### config.mk
export PLATFORM = asap7
export DESIGN_NAME = stopwatch_core
export DESIGN_NICKNAME = d
export VERILOG_FILES = /design/src/rtl/stopwatch_core.sv
export SDC_FILE = /design/constraint.sdc
export NUM_CORES = 1
export LEC_CHECK = 0
export BUFFER_PORTS_ARGS = -buffer_cell BUFx2_ASAP7_75t_R
export CAP_MARGIN = 20
export CORE_MARGIN = 2
export CORE_UTILIZATION = 57
export CORNER = TC
export DETAILED_ROUTE_END_ITERATION = 8
export GPL_TIMING_DRIVEN = 0
export PLACE_DENSITY = 0.83
export SYNTH_ARGS = -nofsm -noshare
export SYNTH_HDL_FRONTEND = slang
export SYNTH_SLANG_ARGS = --single-unit
### constraint.sdc
# times in ps, capacitances in fF
create_clock -name clk -period 360 [get_ports clk]
set_input_delay 72 -clock clk [delete_from_list [all_inputs] [get_ports clk]]
set_output_delay 72 -clock clk [all_outputs]
set_load 10 [all_outputs]
### src/rtl/stopwatch_core.sv
// Stopwatch core: tick edge detection, button debounce, start/stop/clear FSM and MM:SS.CC BCD count.
// Optional lap-hold feature enabled by defining STOPWATCH_LAP_EN.
module stopwatch_core #(
  parameter int DEB_SAMPLES = 4,
  parameter int MAX_MIN     = 59
) (
  input  logic        clk,
  input  logic        rst,
  input  logic        clk_100hz,
  input  logic        clk_200hz,
  input  logic        btn_start,
  input  logic        btn_clear,
`ifdef STOPWATCH_LAP_EN
  input  logic        btn_lap,
  output logic        lap_active,
`endif
  output logic [23:0] digits,
  output logic        running,
  output logic [1:0]  state,
  output logic        ovf
);

  typedef enum logic [1:0] {
    S_IDLE  = 2'b00,
    S_RUN   = 2'b01,
    S_PAUSE = 2'b10
  } state_e;

  localparam int B_START = 0;
  localparam int B_CLEAR = 1;
`ifdef STOPWATCH_LAP_EN
  localparam int B_LAP   = 2;
  localparam int NB      = 3;
`else
  localparam int NB      = 2;
`endif
  localparam int CW = (DEB_SAMPLES < 2) ? 1 : $clog2(DEB_SAMPLES + 1);
  localparam logic [CW-1:0] CNT_LAST = CW'(DEB_SAMPLES - 1);
  localparam logic [3:0]    MIN_T    = 4'(MAX_MIN / 10);
  localparam logic [3:0]    MIN_O    = 4'(MAX_MIN % 10);

  logic          p100_q, p200_q;
  logic          tick100, tick200;
  logic [NB-1:0] btn_raw;
  logic [NB-1:0] stable_q, stable_d;
  logic [CW-1:0] cnt_q [NB];
  logic [CW-1:0] cnt_d [NB];
  logic [NB-1:0] press;

  state_e        state_q, state_d;
  logic [3:0]    dig_q [6];
  logic [3:0]    dig_d [6];
  logic          ovf_q, ovf_d;
  logic          count_en, clr;
  logic [23:0]   live;

`ifdef STOPWATCH_LAP_EN
  assign btn_raw = {btn_lap, btn_clear, btn_start};
`else
  assign btn_raw = {btn_clear, btn_start};
`endif

  assign tick100 = clk_100hz & ~p100_q;
  assign tick200 = clk_200hz & ~p200_q;

  // NOTE: every variable written in always_comb is given a default first so no latch is inferred.
  always_comb begin
    stable_d = stable_q;
    for (int i = 0; i < NB; i++) begin
      cnt_d[i] = cnt_q[i];
      if (tick200) begin
        if (btn_raw[i] != stable_q[i]) begin
          if (cnt_q[i] == CNT_LAST) begin
            stable_d[i] = btn_raw[i];
            cnt_d[i]    = '0;
          end else begin
            cnt_d[i] = cnt_q[i] + 1'b1;
          end
        end else begin
          cnt_d[i] = '0;
        end
      end
    end
  end

  // Press pulse fires in the same cycle the stable state rises, so the FSM reacts on that edge.
  assign press = stable_d & ~stable_q;

  always_comb begin
    state_d = state_q;
    case (state_q)
      S_IDLE:  if (press[B_START]) state_d = S_RUN;
      S_RUN:   if (press[B_START]) state_d = S_PAUSE;
      S_PAUSE: begin
        if (press[B_CLEAR])      state_d = S_IDLE;
        else if (press[B_START]) state_d = S_RUN;
      end
      default: state_d = S_IDLE;
    endcase
  end

  assign clr      = (state_q == S_PAUSE) && press[B_CLEAR];
  assign count_en = tick100 && (state_q == S_RUN);

  always_comb begin
    logic carry;
    for (int i = 0; i < 6; i++) dig_d[i] = dig_q[i];
    ovf_d = ovf_q;
    carry = count_en;
    if (clr) begin
      for (int i = 0; i < 6; i++) dig_d[i] = '0;
      ovf_d = 1'b0;
    end else begin
      // Sub-minute digits: cs_ones, cs_tens, s_ones roll at 9, s_tens rolls at 5.
      for (int i = 0; i < 4; i++) begin
        if (carry) begin
          if (dig_q[i] == ((i == 3) ? 4'd5 : 4'd9)) begin
            dig_d[i] = '0;
          end else begin
            dig_d[i] = dig_q[i] + 4'd1;
            carry    = 1'b0;
          end
        end
      end
      if (carry) begin
        if (dig_q[5] == MIN_T && dig_q[4] == MIN_O) begin
          dig_d[5] = '0;
          dig_d[4] = '0;
          ovf_d    = 1'b1;
        end else if (dig_q[4] == 4'd9) begin
          dig_d[4] = '0;
          dig_d[5] = dig_q[5] + 4'd1;
        end else begin
          dig_d[4] = dig_q[4] + 4'd1;
        end
      end
    end
  end

  assign live = {dig_q[5], dig_q[4], dig_q[3], dig_q[2], dig_q[1], dig_q[0]};

  // NOTE: sequential state uses non-blocking assignments only; the small counter arrays are reset
  // element by element because they are flops, not a RAM.
  always_ff @(posedge clk) begin
    if (rst) begin
      p100_q   <= 1'b0;
      p200_q   <= 1'b0;
      stable_q <= '0;
      for (int i = 0; i < NB; i++) cnt_q[i] <= '0;
      state_q  <= S_IDLE;
      for (int i = 0; i < 6; i++) dig_q[i] <= '0;
      ovf_q    <= 1'b0;
    end else begin
      p100_q   <= clk_100hz;
      p200_q   <= clk_200hz;
      stable_q <= stable_d;
      for (int i = 0; i < NB; i++) cnt_q[i] <= cnt_d[i];
      state_q  <= state_d;
      for (int i = 0; i < 6; i++) dig_q[i] <= dig_d[i];
      ovf_q    <= ovf_d;
    end
  end

`ifdef STOPWATCH_LAP_EN
  logic        lap_q, lap_d;
  logic [23:0] lap_dig_q, lap_dig_d;

  always_comb begin
    lap_d     = lap_q;
    lap_dig_d = lap_dig_q;
    if (clr) begin
      lap_d = 1'b0;
    end else if (state_q == S_RUN && press[B_LAP]) begin
      lap_d = ~lap_q;
      if (!lap_q) lap_dig_d = live;
    end
  end

  always_ff @(posedge clk) begin
    if (rst) begin
      lap_q     <= 1'b0;
      lap_dig_q <= '0;
    end else begin
      lap_q     <= lap_d;
      lap_dig_q <= lap_dig_d;
    end
  end
`endif

  always_comb begin
    state   = state_q;
    running = (state_q == S_RUN);
    ovf     = ovf_q;
`ifdef STOPWATCH_LAP_EN
    lap_active = lap_q;
    digits     = lap_q ? lap_dig_q : live;
`else
    digits     = live;
`endif
  end

endmodule

* After elaboration in Yosys (flattened, before gate mapping) *
Memory sizes are Yosys's and may differ from the RTL's.
Cells that the tools add are included.

storage, ports and cells
  flip-flop bits (word level) = 7
  memory bits (writable) = 30
  output and inout bits = 28
  word-level logic and storage cells = 100
  memories kept = 2

memories
  memory  depth  bits a word  read ports  clocked after memory_dff  wr ports  RTL line  source
  dig_q   6      4            6           0                         6         51        logic [3:0] dig_q [6];
  cnt_q   2      3            2           0                         2         46        logic [CW-1:0] cnt_q [NB];

cells by class
  add/sub/neg operators = 8
  equality and inequality tests = 13
  mux-type cells = 52
  bitwise gates (word level) = 14
  reductions and logical operators = 6

operators with widths
  kind                                                 number
  two-way mux 4 bit                                    16
  adder 4 x 1 -> 4 bit, second input constant          6
  two-way mux 24 bit                                   1
  two-way mux 3 bit                                    8
  two-way mux 1 bit                                    21
  equality test 4 bit, second input constant           4
  two-way mux 8 bit                                    2
  equality test 4 x 3 -> 1 bit, second input constant  2
  OR 1 bit                                             8
  adder 3 x 1 -> 3 bit, second input constant          2
  equality test 3 x 2 -> 1 bit, second input constant  2
  two-way mux 2 bit                                    3
  one-hot mux 2 bit (3 select lines)                   1
  logical AND 1 bit                                    3
  bitwise AND 1 bit                                    2
  bitwise AND 2 bit                                    1
  equality test 2 x 1 -> 1 bit, second input constant  1
  equality test 2 bit, second input constant           1
  logical NOT 2 bit                                    1
  != test 1 bit                                        2
  != test 2 x 1 -> 1 bit, second input constant        1
  inverter 1 bit                                       2
  inverter 2 bit                                       1
  AND reduction 2 bit                                  1
  OR reduction 2 bit                                   1

* Depth between registers and ports, before layout *
Gate-level depths: netlist of run 1.

  depth after elaboration = 16
  gate-level depth with buffers = 6
  gate-level depth less buffers = 5

* Worst setup path before layout of run 1 *
OpenSTA, ideal clock, no wires.

  kind = flip-flop to flip-flop
  from = memory dig_q[0][2]
  to = memory dig_q[5][2], in the netlist dig_q[0][22]
  setup time = 21.3 ps
  arrival time = 282.0 ps
  required time = 338.7 ps
  setup slack = 56.7 ps
  cell stages (with the launch flop) = 6
  buffers on the path = 0
  clock period less this slack = 303.3 ps
  cells stage by stage = DFFHQNx1 > INVx1 > OR3x1 > OR4x1 > OR5x1 > AOI21x1

RTL lines
  element      RTL line
  from (decl)  51

==> results of run 1 <==
## cells in the mapped netlist, types with 4 or more instances
cell type	instances
AOI21x1	8
INVx1	20
XNOR2x2	4
DFFHQNx1	37
AND4x1	10
BUFx2	4
AND5x1	4
OR3x1	15
OA211x2	5
OR4x1	19
OR5x1	6
NOR2x1	10
OA21x2	10
AND3x1	21
AO21x1	19
AND2x2	12
NAND2x1	16
OAI21x1	5
INVx2	8
## worst max path at each step
stage,startpoint,end,slack [ps],depth (start not counted)
floorplan,dig_q[0][2]$_SDFFE_PP0P_,dig_q[0][22]$_SDFFE_PP0P_,57,5
global placement,clk_100hz,dig_q[0][22]$_SDFFE_PP0P_,46,6
detailed placement,clk_100hz,dig_q[0][22]$_SDFFE_PP0P_,46,6
CTS,dig_q[0][13]$_SDFFE_PP0P_,dig_q[0][22]$_SDFFE_PP0P_,64,5
global route,state[1]$_SDFFE_PP0P_,dig_q[0][22]$_SDFFE_PP0P_,55,5
finish,state[1]$_SDFFE_PP0P_,dig_q[0][22]$_SDFFE_PP0P_,62,5
## power by group
group / internal [mW] / switching (mW) / leakage [nW] / total, mW
Clock: 0.0259 / 0.0379 / 0.648 / 0.0638
Combinational: 0.00483 / 0.00598 / 24.7 / 0.0108
Sequential: 0.122 / 0.00123 / 8.12 / 0.123
## metrics by stage
step	hold WS [ps]	power, mW	instance area, µm²	utilization (%)
6_report	39.2	0.198	34.5	68.4
5_1_grt	33.7	0.202	34.5	68.4
4_1_cts	37.3	0.198	34.5	68.4
3_5_place_dp	53.3	0.139	33.9	67.2
3_3_place_gp	53.2	0.139	33.9	67.2
2_1_floorplan	51.6	0.137	30.0	-
## layout make-up
class | count | area [µm²]
plain buffers | 8 | 0.787
repair buffers | 33 | 2.41
clock buffers | 6 | 0.569
multi-input cells | 169 | 16.8
fillers | 291 | 16.0
inverters | 31 | 1.59
flip-flops and latches | 37 | 10.8
well taps | 52 | 1.52
## flip-flops by register name (all words and copies together) (netlist names)
signal,flops
stable_q,2
p200_q,1
state,2
ovf,1
cnt_q,6
p100_q,1
dig_q,24
## routing by layer
layer	share of wire, %	vias to the layer above	track usage, %
M1	-	958	-
M2	38	1265	12.7
M3	46	156	10.8
M4	12	26	2.89
M5	3.7	0	1.75
M6	0	0	0
M7	0	-	0
## worst max-delay path, stage by stage, from the launching register on
cell and delay (ps):
DFFHQNx1 70, INVx2 18, OR4x1 61, OR4x1 65, OR5x1 55, AOI21x1 14
## cell families (layout without fill, tap and decap cells)
| group | Yosys count | after routing | share of synthesized area, % |
|---|---|---|---|
| AND/OR/NAND/NOR | 115 | 115 | 36.0 |
| AO/OA/AOI/OAI | 50 | 50 | 17.9 |
| buffers and inverters | 39 | 78 | 7.93 |
| flip-flops | 37 | 37 | 36.0 |
| XOR/XNOR | 4 | 4 | 2.14 |
==> out/results.tsv, run 1 <==
stage	metric	value	unit
run_status	status	complete, no violations	
clock_tree	CTS tree	done	
finish	ant diodes	0	
die	initial core utilization	59.5	%
timing	Final Max Tran Viols	0	
finish	area delta synth->final	15.0	%
synth	Avg Cell Area, Syn	0.122	µm²
die	Die W	11.3	µm
global_routing	global-route wire length before repair	963	µm
synth	Post-synth top flop	DFFHQNx1	
die	I/O pins	34	
die	DIE AREA	127	µm²
synth	share of the yosys chip area belonging to registers	36.0	%
detailed_routing	total routed wirelength	591	µm
timing	clk_skew	5.17	ps
global_routing	Tot GR Track Use	5.76	%
global_routing	vias in the first global route	2163	
clock_tree	CTS sink cnt	37	
timing	final setup TNS	0	ps
global_routing	largest net degree at the start of global routing	11	
finish	leading cell types in the layout, fill and taps excluded	BUFx2 (42), DFFHQNx1 (37), AND3x1 (21)	
timing	Worst Tran Pin Value	67.6	ps
placement	Post-DP HPWL	456	µm
timing	final hold vios	0	
die	Core Area	50.4	µm²
clock_tree	cts hold-fix bufs	0	
detailed_routing	M4 WL post-DR	73	µm
detailed_routing	Iteration-0 DRC Markers	88	
worst_hold_path	WHS Path Cells	2	
timing	Slew headroom	78.9	%
synth	ys async rst share	0	%
timing	Tcrit/Tclk final	82.7	%
power	Peak VDD IR	1.45	mV
critical_path	WP data arrival	337	ps
detailed_routing	vias	2405	
synth	register bit total from synthesis	37	
global_routing	Remaining Overflow, GRT	0	
worst_hold_path	Worst Hold End	p100_q$_SDFF_PP0_	
detailed_routing	DRC	0	
placement	routability congestion estimate	0.570	
timing	Peak Freq	3.36	GHz
clock_tree	H-tree Lvls	2	
detailed_routing	wl on M2	226	µm
job	Max-Cap Viols	0	
worst_hold_path	hold_sp	clk_100hz	
timing	unrepaired setup endpoints after global routing	no	
detailed_routing	DR vias/cell	7.16	
critical_path	Worst setup SP type	flop	
clock_tree	post-CTS resize count	0	
placement	Post-Place Cells	330	
critical_path	Reg-to-Reg Start	state[1]$_SDFFE_PP0P_	
worst_hold_path	Hold Crit Class	primary input to flop	
power	leakage	33.4	nW
die	Site Rows	26	
synth	syn nets	251	
synth	top-area cell type share of the netlist area	36.0	%
synth	Mapped Cells	245	
synth	Synth area leaders	DFFHQNx1 (36%), OR4x1 (6.5%), AND3x1 (6.1%)	
clock_tree	TritonCTS Buffers	5	
finish	share of layout cells above drive strength 1	33.1	%
clock_tree	worst-skew pair later-pin latency	52	ps
synth	yosys warns	2	
timing	final worst slack	62.2	ps
synth	count of cell types in the netlist	29	
placement	post-place setup slack	45.9	ps
detailed_routing	First-pass DRT Iterations	4	
critical_path	kind of end point of the critical path	flop	
critical_path	cells on worst reg2reg path	5	
finish	most common cell after layout, fill and taps aside	BUFx2	
placement	port bufs	33	
detailed_routing	wire length on M3	269	µm
critical_path	WS Path Type	flop to flop	
clock_tree	# Post-CTS Setup Buffers	0	
clock_tree	clock buffer depth	2	
timing	fin crit period	298	ps
power	Cell Pwr Density	5730	mW/mm²
critical_path	crit-path max FO	9	
critical_path	RR Endpoint	dig_q[0][22]$_SDFFE_PP0P_	
die	die height	11.3	µm
detailed_routing	WL per Instance	1.76	µm
finish	final non-filler cell total	336	
synth	largest area contributor in the netlist	DFFHQNx1	
synth	Mapped Area	30.0	µm²
clock_tree	CTS clk-pin slew, worst paths	33	ps
finish	Layout Nets	291	
timing	endpoints failing setup	0	
critical_path	FF-to-FF setup slack	62	ps
detailed_routing	DRT antenna net count	0	
clock_tree	Root Buffer	BUFx2	
critical_path	data required time of the critical path	399	ps
Note: power is estimated with default switching activity, not from simulation.
==> run 2, diff against run 1 <==
--- a/config.mk
+++ b/config.mk
@@ -8,11 +8,11 @@
 export BUFFER_PORTS_ARGS = -buffer_cell BUFx2_ASAP7_75t_R
 export CAP_MARGIN = 20
 export CORE_MARGIN = 2
-export CORE_UTILIZATION = 57
+export CORE_UTILIZATION = 52
 export CORNER = TC
 export DETAILED_ROUTE_END_ITERATION = 8
 export GPL_TIMING_DRIVEN = 0
-export PLACE_DENSITY = 0.83
+export PLACE_DENSITY = 0.8
 export SYNTH_ARGS = -nofsm -noshare
 export SYNTH_HDL_FRONTEND = slang
 export SYNTH_SLANG_ARGS = --single-unit
==> constraint.sdc (replaced) <==
# times in ps, capacitances in fF
create_clock -name clk -period 241 [get_ports clk]
set_input_delay 48.2 -clock clk [delete_from_list [all_inputs] [get_ports clk]]
set_output_delay 48.2 -clock clk [all_outputs]
set_load 10 [all_outputs]
==> run 2 against run 1 <==
  * The run now ends with setup timing unresolved
  * Worst hold slack worse by 24 ps
  * Critical path depth is 1 higher
  * Worst setup slack worse by 82 ps
  * Sequential power is 49% higher
  * Non-clock buffer count is 44 higher
  * Register-to-register slack worse by 82 ps
  * Via count is 7.2% higher
  * First-iteration DRC count is 68% higher
  * Clock power is 43% higher
  * Clock-buffer cell count is 2 higher
  * Utilization is 5.6 points higher
  * Highest routed layer unchanged
==> out/results.tsv, run 2 (synthesized netlist as in run 1, its figures left out) <==
stage	metric	value	unit
global_routing	Remaining Overflow, GRT	0	
timing	Final Max Tran Viols	0	
die	Site Rows	27	
finish	storage element area	10.8	µm²
finish	area delta synth->final	34.9	%
detailed_routing	DRC	0	
timing	final setup TNS	-231	ps
power	Cell Pwr Density	7240	mW/mm²
power	Peak VDD IR	1.79	mV
clock_tree	CTS tree	done	
power	clock power share	31.1	%
global_routing	M4 Use GR	2.38	%
timing	Worst Tran Pin Value	54.8	ps
power	switching part of the total	23.7	%
clock_tree	CTS sink cnt	37	
die	Die W	11.6	µm
detailed_routing	DRT antenna net count	0	
power	register share of total power	62.6	%
die	DIE AREA	134	µm²
critical_path	WS Path Type	flop to flop	
detailed_routing	Iteration-0 DRC Markers	148	
die	initial core utilization	54.8	%
worst_hold_path	hold_sp	clk_100hz	
critical_path	FF-to-FF setup slack	-20	ps
placement	port bufs	33	
power	leakage	47.8	nW
detailed_routing	WL per Instance	1.78	µm
critical_path	data required time of the critical path	279	ps
timing	Tcrit/Tclk final	108	%
clock_tree	worst-skew pair later-pin latency	53	ps
power	Psw	0.0694	mW
finish	leading cell types in the layout, fill and taps excluded	BUFx3 (43), BUFx2 (36), DFFHQNx1 (35)	
timing	fin crit period	261	ps
critical_path	Worst setup SP type	flop	
job	Max-Cap Viols	0	
global_routing	global-route track usage on M2	12.7	%
clock_tree	H-tree Lvls	2	
placement	routability congestion estimate	0.571	
clock_tree	Root Buffer	BUFx2	
finish	share of layout cells above drive strength 1	49.1	%
timing	endpoints failing setup	19	
finish	area taken by multi-input logic gates	17.6	µm²
finish	most common cell after layout, fill and taps aside	BUFx3	
timing	final worst slack	-20.3	ps
detailed_routing	total routed wirelength	684	µm
global_routing	vias in the first global route	2405	
critical_path	Slowest-stage cell, CP	DFFHQNx1	
finish	Layout Nets	335	
critical_path	crit-path cells	BUFx6f -> INVx3 -> OR4x1 -> OR4x2 -> OR5x1 -> AOI21x1	
clock_tree	clock buffer depth	2	
global_routing	layer with the highest usage	M3	
finish	register name with the most flops	dig_q	
global_routing	Tot GR Track Use	6.13	%
power	combinational fraction of design power	6.4	%
finish	fin area	40.4	µm²
power	internal power	0.223	mW
global_routing	M3 usage	12.9	%
placement	area post-placement	34.1	µm²
critical_path	max incr delay on CP	59	ps
timing	Peak Freq	3.83	GHz
detailed_routing	vias	2577	
clock_tree	CTS clk-pin slew, worst paths	35	ps
detailed_routing	First-pass DRT Iterations	4	
timing	Fin Hold WS	15.4	ps
finish	top flop regs	dig_q x24, cnt_q x6	
run_status	failing checks	setup timing	
timing	clk_skew	4.80	ps
placement	Post-DP HPWL	480	µm
critical_path	kind of end point of the critical path	flop	
global_routing	global-route wire length before repair	1.12	mm
die	die height	11.6	µm
detailed_routing	DR vias/cell	6.71	
timing	unrepaired setup endpoints after global routing	yes	
clock_tree	cts hold-fix bufs	0	
timing	final hold vios	0	
finish	max FFs per register	24	
run_status	status	finished with violations	
clock_tree	TritonCTS Buffers	5	
finish	fill count	264	
critical_path	Reg-to-Reg Start	dig_q[0][6]$_SDFFE_PP0P_	
global_routing	largest net degree at the start of global routing	11	
critical_path	crit-path max FO	6	
critical_path	Worst setup startpoint	dig_q[0][6]$_SDFFE_PP0P_	
die	I/O pins	34	
critical_path	WP data arrival	299	ps
die	Core Area	54.7	µm²
timing	Slew headroom	82.9	%
worst_hold_path	Hold Crit Class	primary input to flop	
finish	ant diodes	0	
[run 2: changes by cell type in the layout (fill, tap and decap cells not counted), sizes merged]
| cell | delta |
|---|---|
| BUF | +46 |
[run 2: worst max-delay path: cells and delay by family (launching register included)]
kind	cells	cell delay [ps]
AO/OA/AOI/OAI	1	14
AND/OR/NAND/NOR	3	144
flip-flops	1	59
buffers and inverters	2	28
[run 2: cell type report]
type                            instances  share of cell area [%]
Buffer                                  6                    1.91
Clock buffer                            8                    1.44
Inverter                               31                    4.54
Multi-Input combinational cell        169                    43.5
Sequential cell                        37                    26.7
Tap cell                               54                    3.89
Timing Repair Buffer                   79                    18.0
[run 2: power groups by stage]
| stage | sequential, mW | clock (mW) | combinational [mW] |
|---|---|---|---|
| 5_1_grt | 0.183 | 0.0981 | 0.0193 |
| 6_report | 0.183 | 0.0910 | 0.0186 |
| 4_1_cts | 0.183 | 0.0921 | 0.0182 |
| 3_3_place_gp | 0.192 | 0 | 0.0163 |
| 3_5_place_dp | 0.192 | 0 | 0.0165 |
| 2_1_floorplan | 0.191 | 0 | 0.0125 |
[run 2: final timing paths]
| path | end | depth (start not counted) |
|---|---|---|
| setup / recovery | dig_q[0][22]$_SDFFE_PP0P_ | 6 |
| hold / removal | p100_q$_SDFF_PP0_ | 2 |
| setup reg to reg | dig_q[0][22]$_SDFFE_PP0P_ | 6 |
| hold reg to reg | ovf$_SDFFE_PP0P_ | 1 |
[run 2: timing repair]
item | in CTS | in global routing
endpoints found under the setup margin | 32 | 33
setup buffers | 32 | 15
cloned | 0 | 0
hold endpoints to repair | 0 | 0
pin swaps | 22 | 14
gates resized for setup | 33 | 12
[run 2: through the flow]
| stage | utilization [%] | std cells | power, mW | worst slack (ps) |
|---|---|---|---|---|
| after floorplan | - | 245 | 0.204 | -52.8 |
| after CTS | 71.2 | 372 | 0.293 | -23.6 |
| after global placement | 62.4 | 332 | 0.208 | -51.9 |
| after global routing | 73.9 | 384 | 0.300 | -28.5 |
| after detailed placement | 62.4 | 332 | 0.208 | -53.5 |
| final | 73.9 | 384 | 0.293 | -20.3 |
[run 2: layer usage]
metal | part of all wire [%] | routed length, µm | vias to the layer above
M1 | - | - | 1048
M2 | 36 | 246 | 1329
M3 | 51 | 346 | 173
M4 | 11 | 72 | 27
M5 | 2.9 | 20 | 0
M6 | 0 | 0 | 0
M7 | 0 | 0 | -
==> run 3, diff against run 2 <==
--- a/config.mk
+++ b/config.mk
@@ -5,12 +5,13 @@
 export SDC_FILE = /design/constraint.sdc
 export NUM_CORES = 1
 export LEC_CHECK = 0
-export BUFFER_PORTS_ARGS = -buffer_cell BUFx2_ASAP7_75t_R
+export ABC_AREA = 1
 export CAP_MARGIN = 20
-export CORE_MARGIN = 2
-export CORE_UTILIZATION = 52
+export CORE_MARGIN = 2.5
+export CORE_UTILIZATION = 57
 export CORNER = TC
 export DETAILED_ROUTE_END_ITERATION = 8
+export DONT_BUFFER_PORTS = 1
 export GPL_TIMING_DRIVEN = 0
 export PLACE_DENSITY = 0.8
 export SYNTH_ARGS = -nofsm -noshare
==> run 3 against run 2 <==
  * Synthesized area up 2.8%
  * Critical path depth grew 1
  * Utilization shrank 3.7 points
  * The run still ends with setup timing unresolved
  * Worst setup slack lost 5.4 ps
  * Via count down 24%
  * Clock power is 26% higher
  * Wire length shrank 22%
  * Combinational power down 12%
  * Cell count down 16%
  * Sequential power about the same
  * Fmax shrank 2.0%
==> out/results.tsv, run 3 <==
stage	metric	value	unit
clock_tree	CTS sink cnt	37	
power	leakage	36.0	nW
synth	Synth area leaders	DFFHQNx1 (35%), NAND2x1 (7.1%), XOR2x2 (6.8%)	
run_status	status	finished with violations	
global_routing	global-route wire length before repair	865	µm
finish	leading cell types in the layout, fill and taps excluded	DFFHQNx1 (37), NAND2x1 (24), INVx1 (19)	
detailed_routing	DR vias/cell	6.05	
timing	Final Max Tran Viols	0	
clock_tree	Root Buffer	BUFx2	
timing	Slew headroom	58.1	%
global_routing	Tot GR Track Use	4.41	%
placement	port bufs	0	
power	combinational fraction of design power	5.2	%
timing	Peak Freq	3.75	GHz
finish	most common cell after layout, fill and taps aside	DFFHQNx1	
synth	count leader, synth	DFFHQNx1	
critical_path	kind of end point of the critical path	flop	
synth	yosys warns	2	
timing	clk_skew	4.11	ps
detailed_routing	vias	1948	
synth	largest area contributor in the netlist	DFFHQNx1	
finish	register name with the most flops	dig_q	
synth	Mapped Cells	238	
power	total power	0.315	mW
die	initial core utilization	60.2	%
global_routing	vias in the first global route	1842	
die	Site Rows	26	
timing	unrepaired setup endpoints after global routing	yes	
synth	syn nets	244	
detailed_routing	WL per Instance	1.66	µm
detailed_routing	DRC	0	
run_status	failing checks	setup timing	
timing	final setup TNS	-412	ps
finish	area delta synth->final	16.6	%
global_routing	M4 Use GR	3.19	%
global_routing	layer with the highest usage	M2	
power	register share of total power	58.2	%
power	clock power share	36.6	%
die	I/O pins	34	
critical_path	data required time of the critical path	282	ps
finish	ant diodes	0	
detailed_routing	Iteration-0 DRC Markers	64	
finish	Layout Nets	275	
die	Core Area	51.2	µm²
timing	Worst Tran Pin Value	134	ps
synth	ys async rst share	0	%
detailed_routing	total routed wirelength	533	µm
worst_hold_path	Hold Crit Class	primary input to flop	
die	DIE AREA	153	µm²
global_routing	M3 usage	8.34	%
power	Psw	0.0724	mW
timing	Fin Hold WS	8.70	ps
critical_path	Worst setup SP type	flop	
placement	routability congestion estimate	0.540	
power	Peak VDD IR	1.98	mV
timing	fin crit period	267	ps
synth	Avg Cell Area, Syn	0.130	µm²
clock_tree	CTS tree	done	
job	Max-Cap Viols	0	
synth	register bit total from synthesis	37	
clock_tree	worst-skew pair later-pin latency	53	ps
finish	share of layout cells above drive strength 1	40.4	%
finish	max FFs per register	24	
synth	Mapped Area	30.8	µm²
critical_path	WP data arrival	308	ps
finish	top flop regs	dig_q x24, cnt_q x6	
timing	final worst slack	-25.7	ps
power	internal power	0.243	mW
clock_tree	TritonCTS Buffers	5	
die	Die W	12.4	µm
timing	final hold vios	0	
timing	endpoints failing setup	24	
clock_tree	H-tree Lvls	2	
synth	top-area cell type share of the netlist area	35.0	%
synth	Synth top cells by count	DFFHQNx1 (37), INVx1 (30), NAND2x1 (25), NOR2x1 (19), AOI21x1 (17)	
synth	Post-synth top flop	DFFHQNx1	
die	die height	12.4	µm
placement	Post-DP HPWL	391	µm
power	switching part of the total	23.0	%
global_routing	global-route track usage on M2	8.51	%
global_routing	Remaining Overflow, GRT	0	
detailed_routing	First-pass DRT Iterations	3	
timing	Tcrit/Tclk final	111	%
clock_tree	clock buffer depth	2	
global_routing	largest net degree at the start of global routing	12	
power	Cell Pwr Density	8780	mW/mm²
critical_path	WS Path Type	flop to flop	
critical_path	crit-path max FO	4	
finish	final core occ	70.2	%
clock_tree	CTS clk-pin slew, worst paths	35	ps
synth	share of the yosys chip area belonging to registers	35.0	%
synth	count of cell types in the netlist	33	
detailed_routing	DRT antenna net count	0	
-- run 3: cell types whose count changed after synthesis, moves of 6 or more --
cell     change
OR4x1       -18
INVx1       +10
NAND2x1      +9
AOI21x1      +9
AND4x1       -6
OR5x1        -6
AO21x1       -9
NOR2x1       +9
OR3x1        -8
AND3x1      -12
XOR2x2      +13
-- run 3: through the flow --
stage / instance area (µm²) / cells / setup slack (ps)
finish: 35.9 / 322 / -25.7
global route: 35.9 / 322 / -34.6
CTS: 35.8 / 320 / -26.5
detailed placement: 32.4 / 290 / -60.1
global placement: 32.4 / 290 / -57.3
floorplan: 30.8 / 238 / -41.4
-- run 3: worst max-delay path, cell delays in order (launching register included) --
cell,delay (ps)
DFFHQNx1,67
INVx3,27
NAND2x1,25
NOR2x2,22
NAND3x2,34
NOR3x2,31
XOR2x1,33
NOR2x2,12
-- run 3: final cells by class --
cell class                 count  area [µm²]
multi-input combinational    156        17.7
fill                         263        15.2
sequential                    37        10.8
inverter                      42        2.42
timing repair buffer          24        2.30
tap                           52        1.52
clock buffer                   8       0.802
buffer                         3       0.423
-- run 3: what timing repair did --
item / 4_1_cts / 5_1_grt
hold endpoints to repair: 3 / 2
setup buffers: 18 / 1
gates cloned: 0 / 0
gates resized for setup: 23 / 5
setup endpoints to repair: 27 / 30
hold buffers: 4 / 2
pin swaps: 9 / 13
-- run 3: final timing paths --
kind / start / to / slack, ps / depth (start not counted)
min reg2reg: ovf$_SDFFE_PP0P_ / ovf$_SDFFE_PP0P_ / 52 / 1
max reg2reg: dig_q[0][0]$_SDFFE_PP0P_ / dig_q[0][16]$_SDFFE_PP0P_ / -26 / 7
max: dig_q[0][0]$_SDFFE_PP0P_ / dig_q[0][16]$_SDFFE_PP0P_ / -26 / 7
min: clk_100hz / p100_q$_SDFF_PP0_ / 9 / 2
-- run 3: layer usage --
metal	vias to the layer above	wire length (µm)	share of wire, %
M7	-	0	0
M6	0	0	0
M5	0	27	5.1
M4	21	59	11
M3	81	247	46
M2	1025	199	37
M1	821	-	-
-- run 3: kinds of logic after synthesis --
kind of cell    Yosys count  share of synthesized area, %
compound gates           47                          16.6
xor+xnor                 16                          8.37
buf+inv                  45                          8.18
flops                    37                          35.0
simple gates             93                          31.8
-- run 3: power by group through the flow --
stage | sequential [mW] | clock, mW | combinational, mW
after floorplan | 0.192 | 0 | 0.0131
after global placement | 0.192 | 0 | 0.0144
after detailed placement | 0.192 | 0 | 0.0144
after CTS | 0.184 | 0.116 | 0.0158
after global routing | 0.184 | 0.124 | 0.0172
final | 0.184 | 0.115 | 0.0163
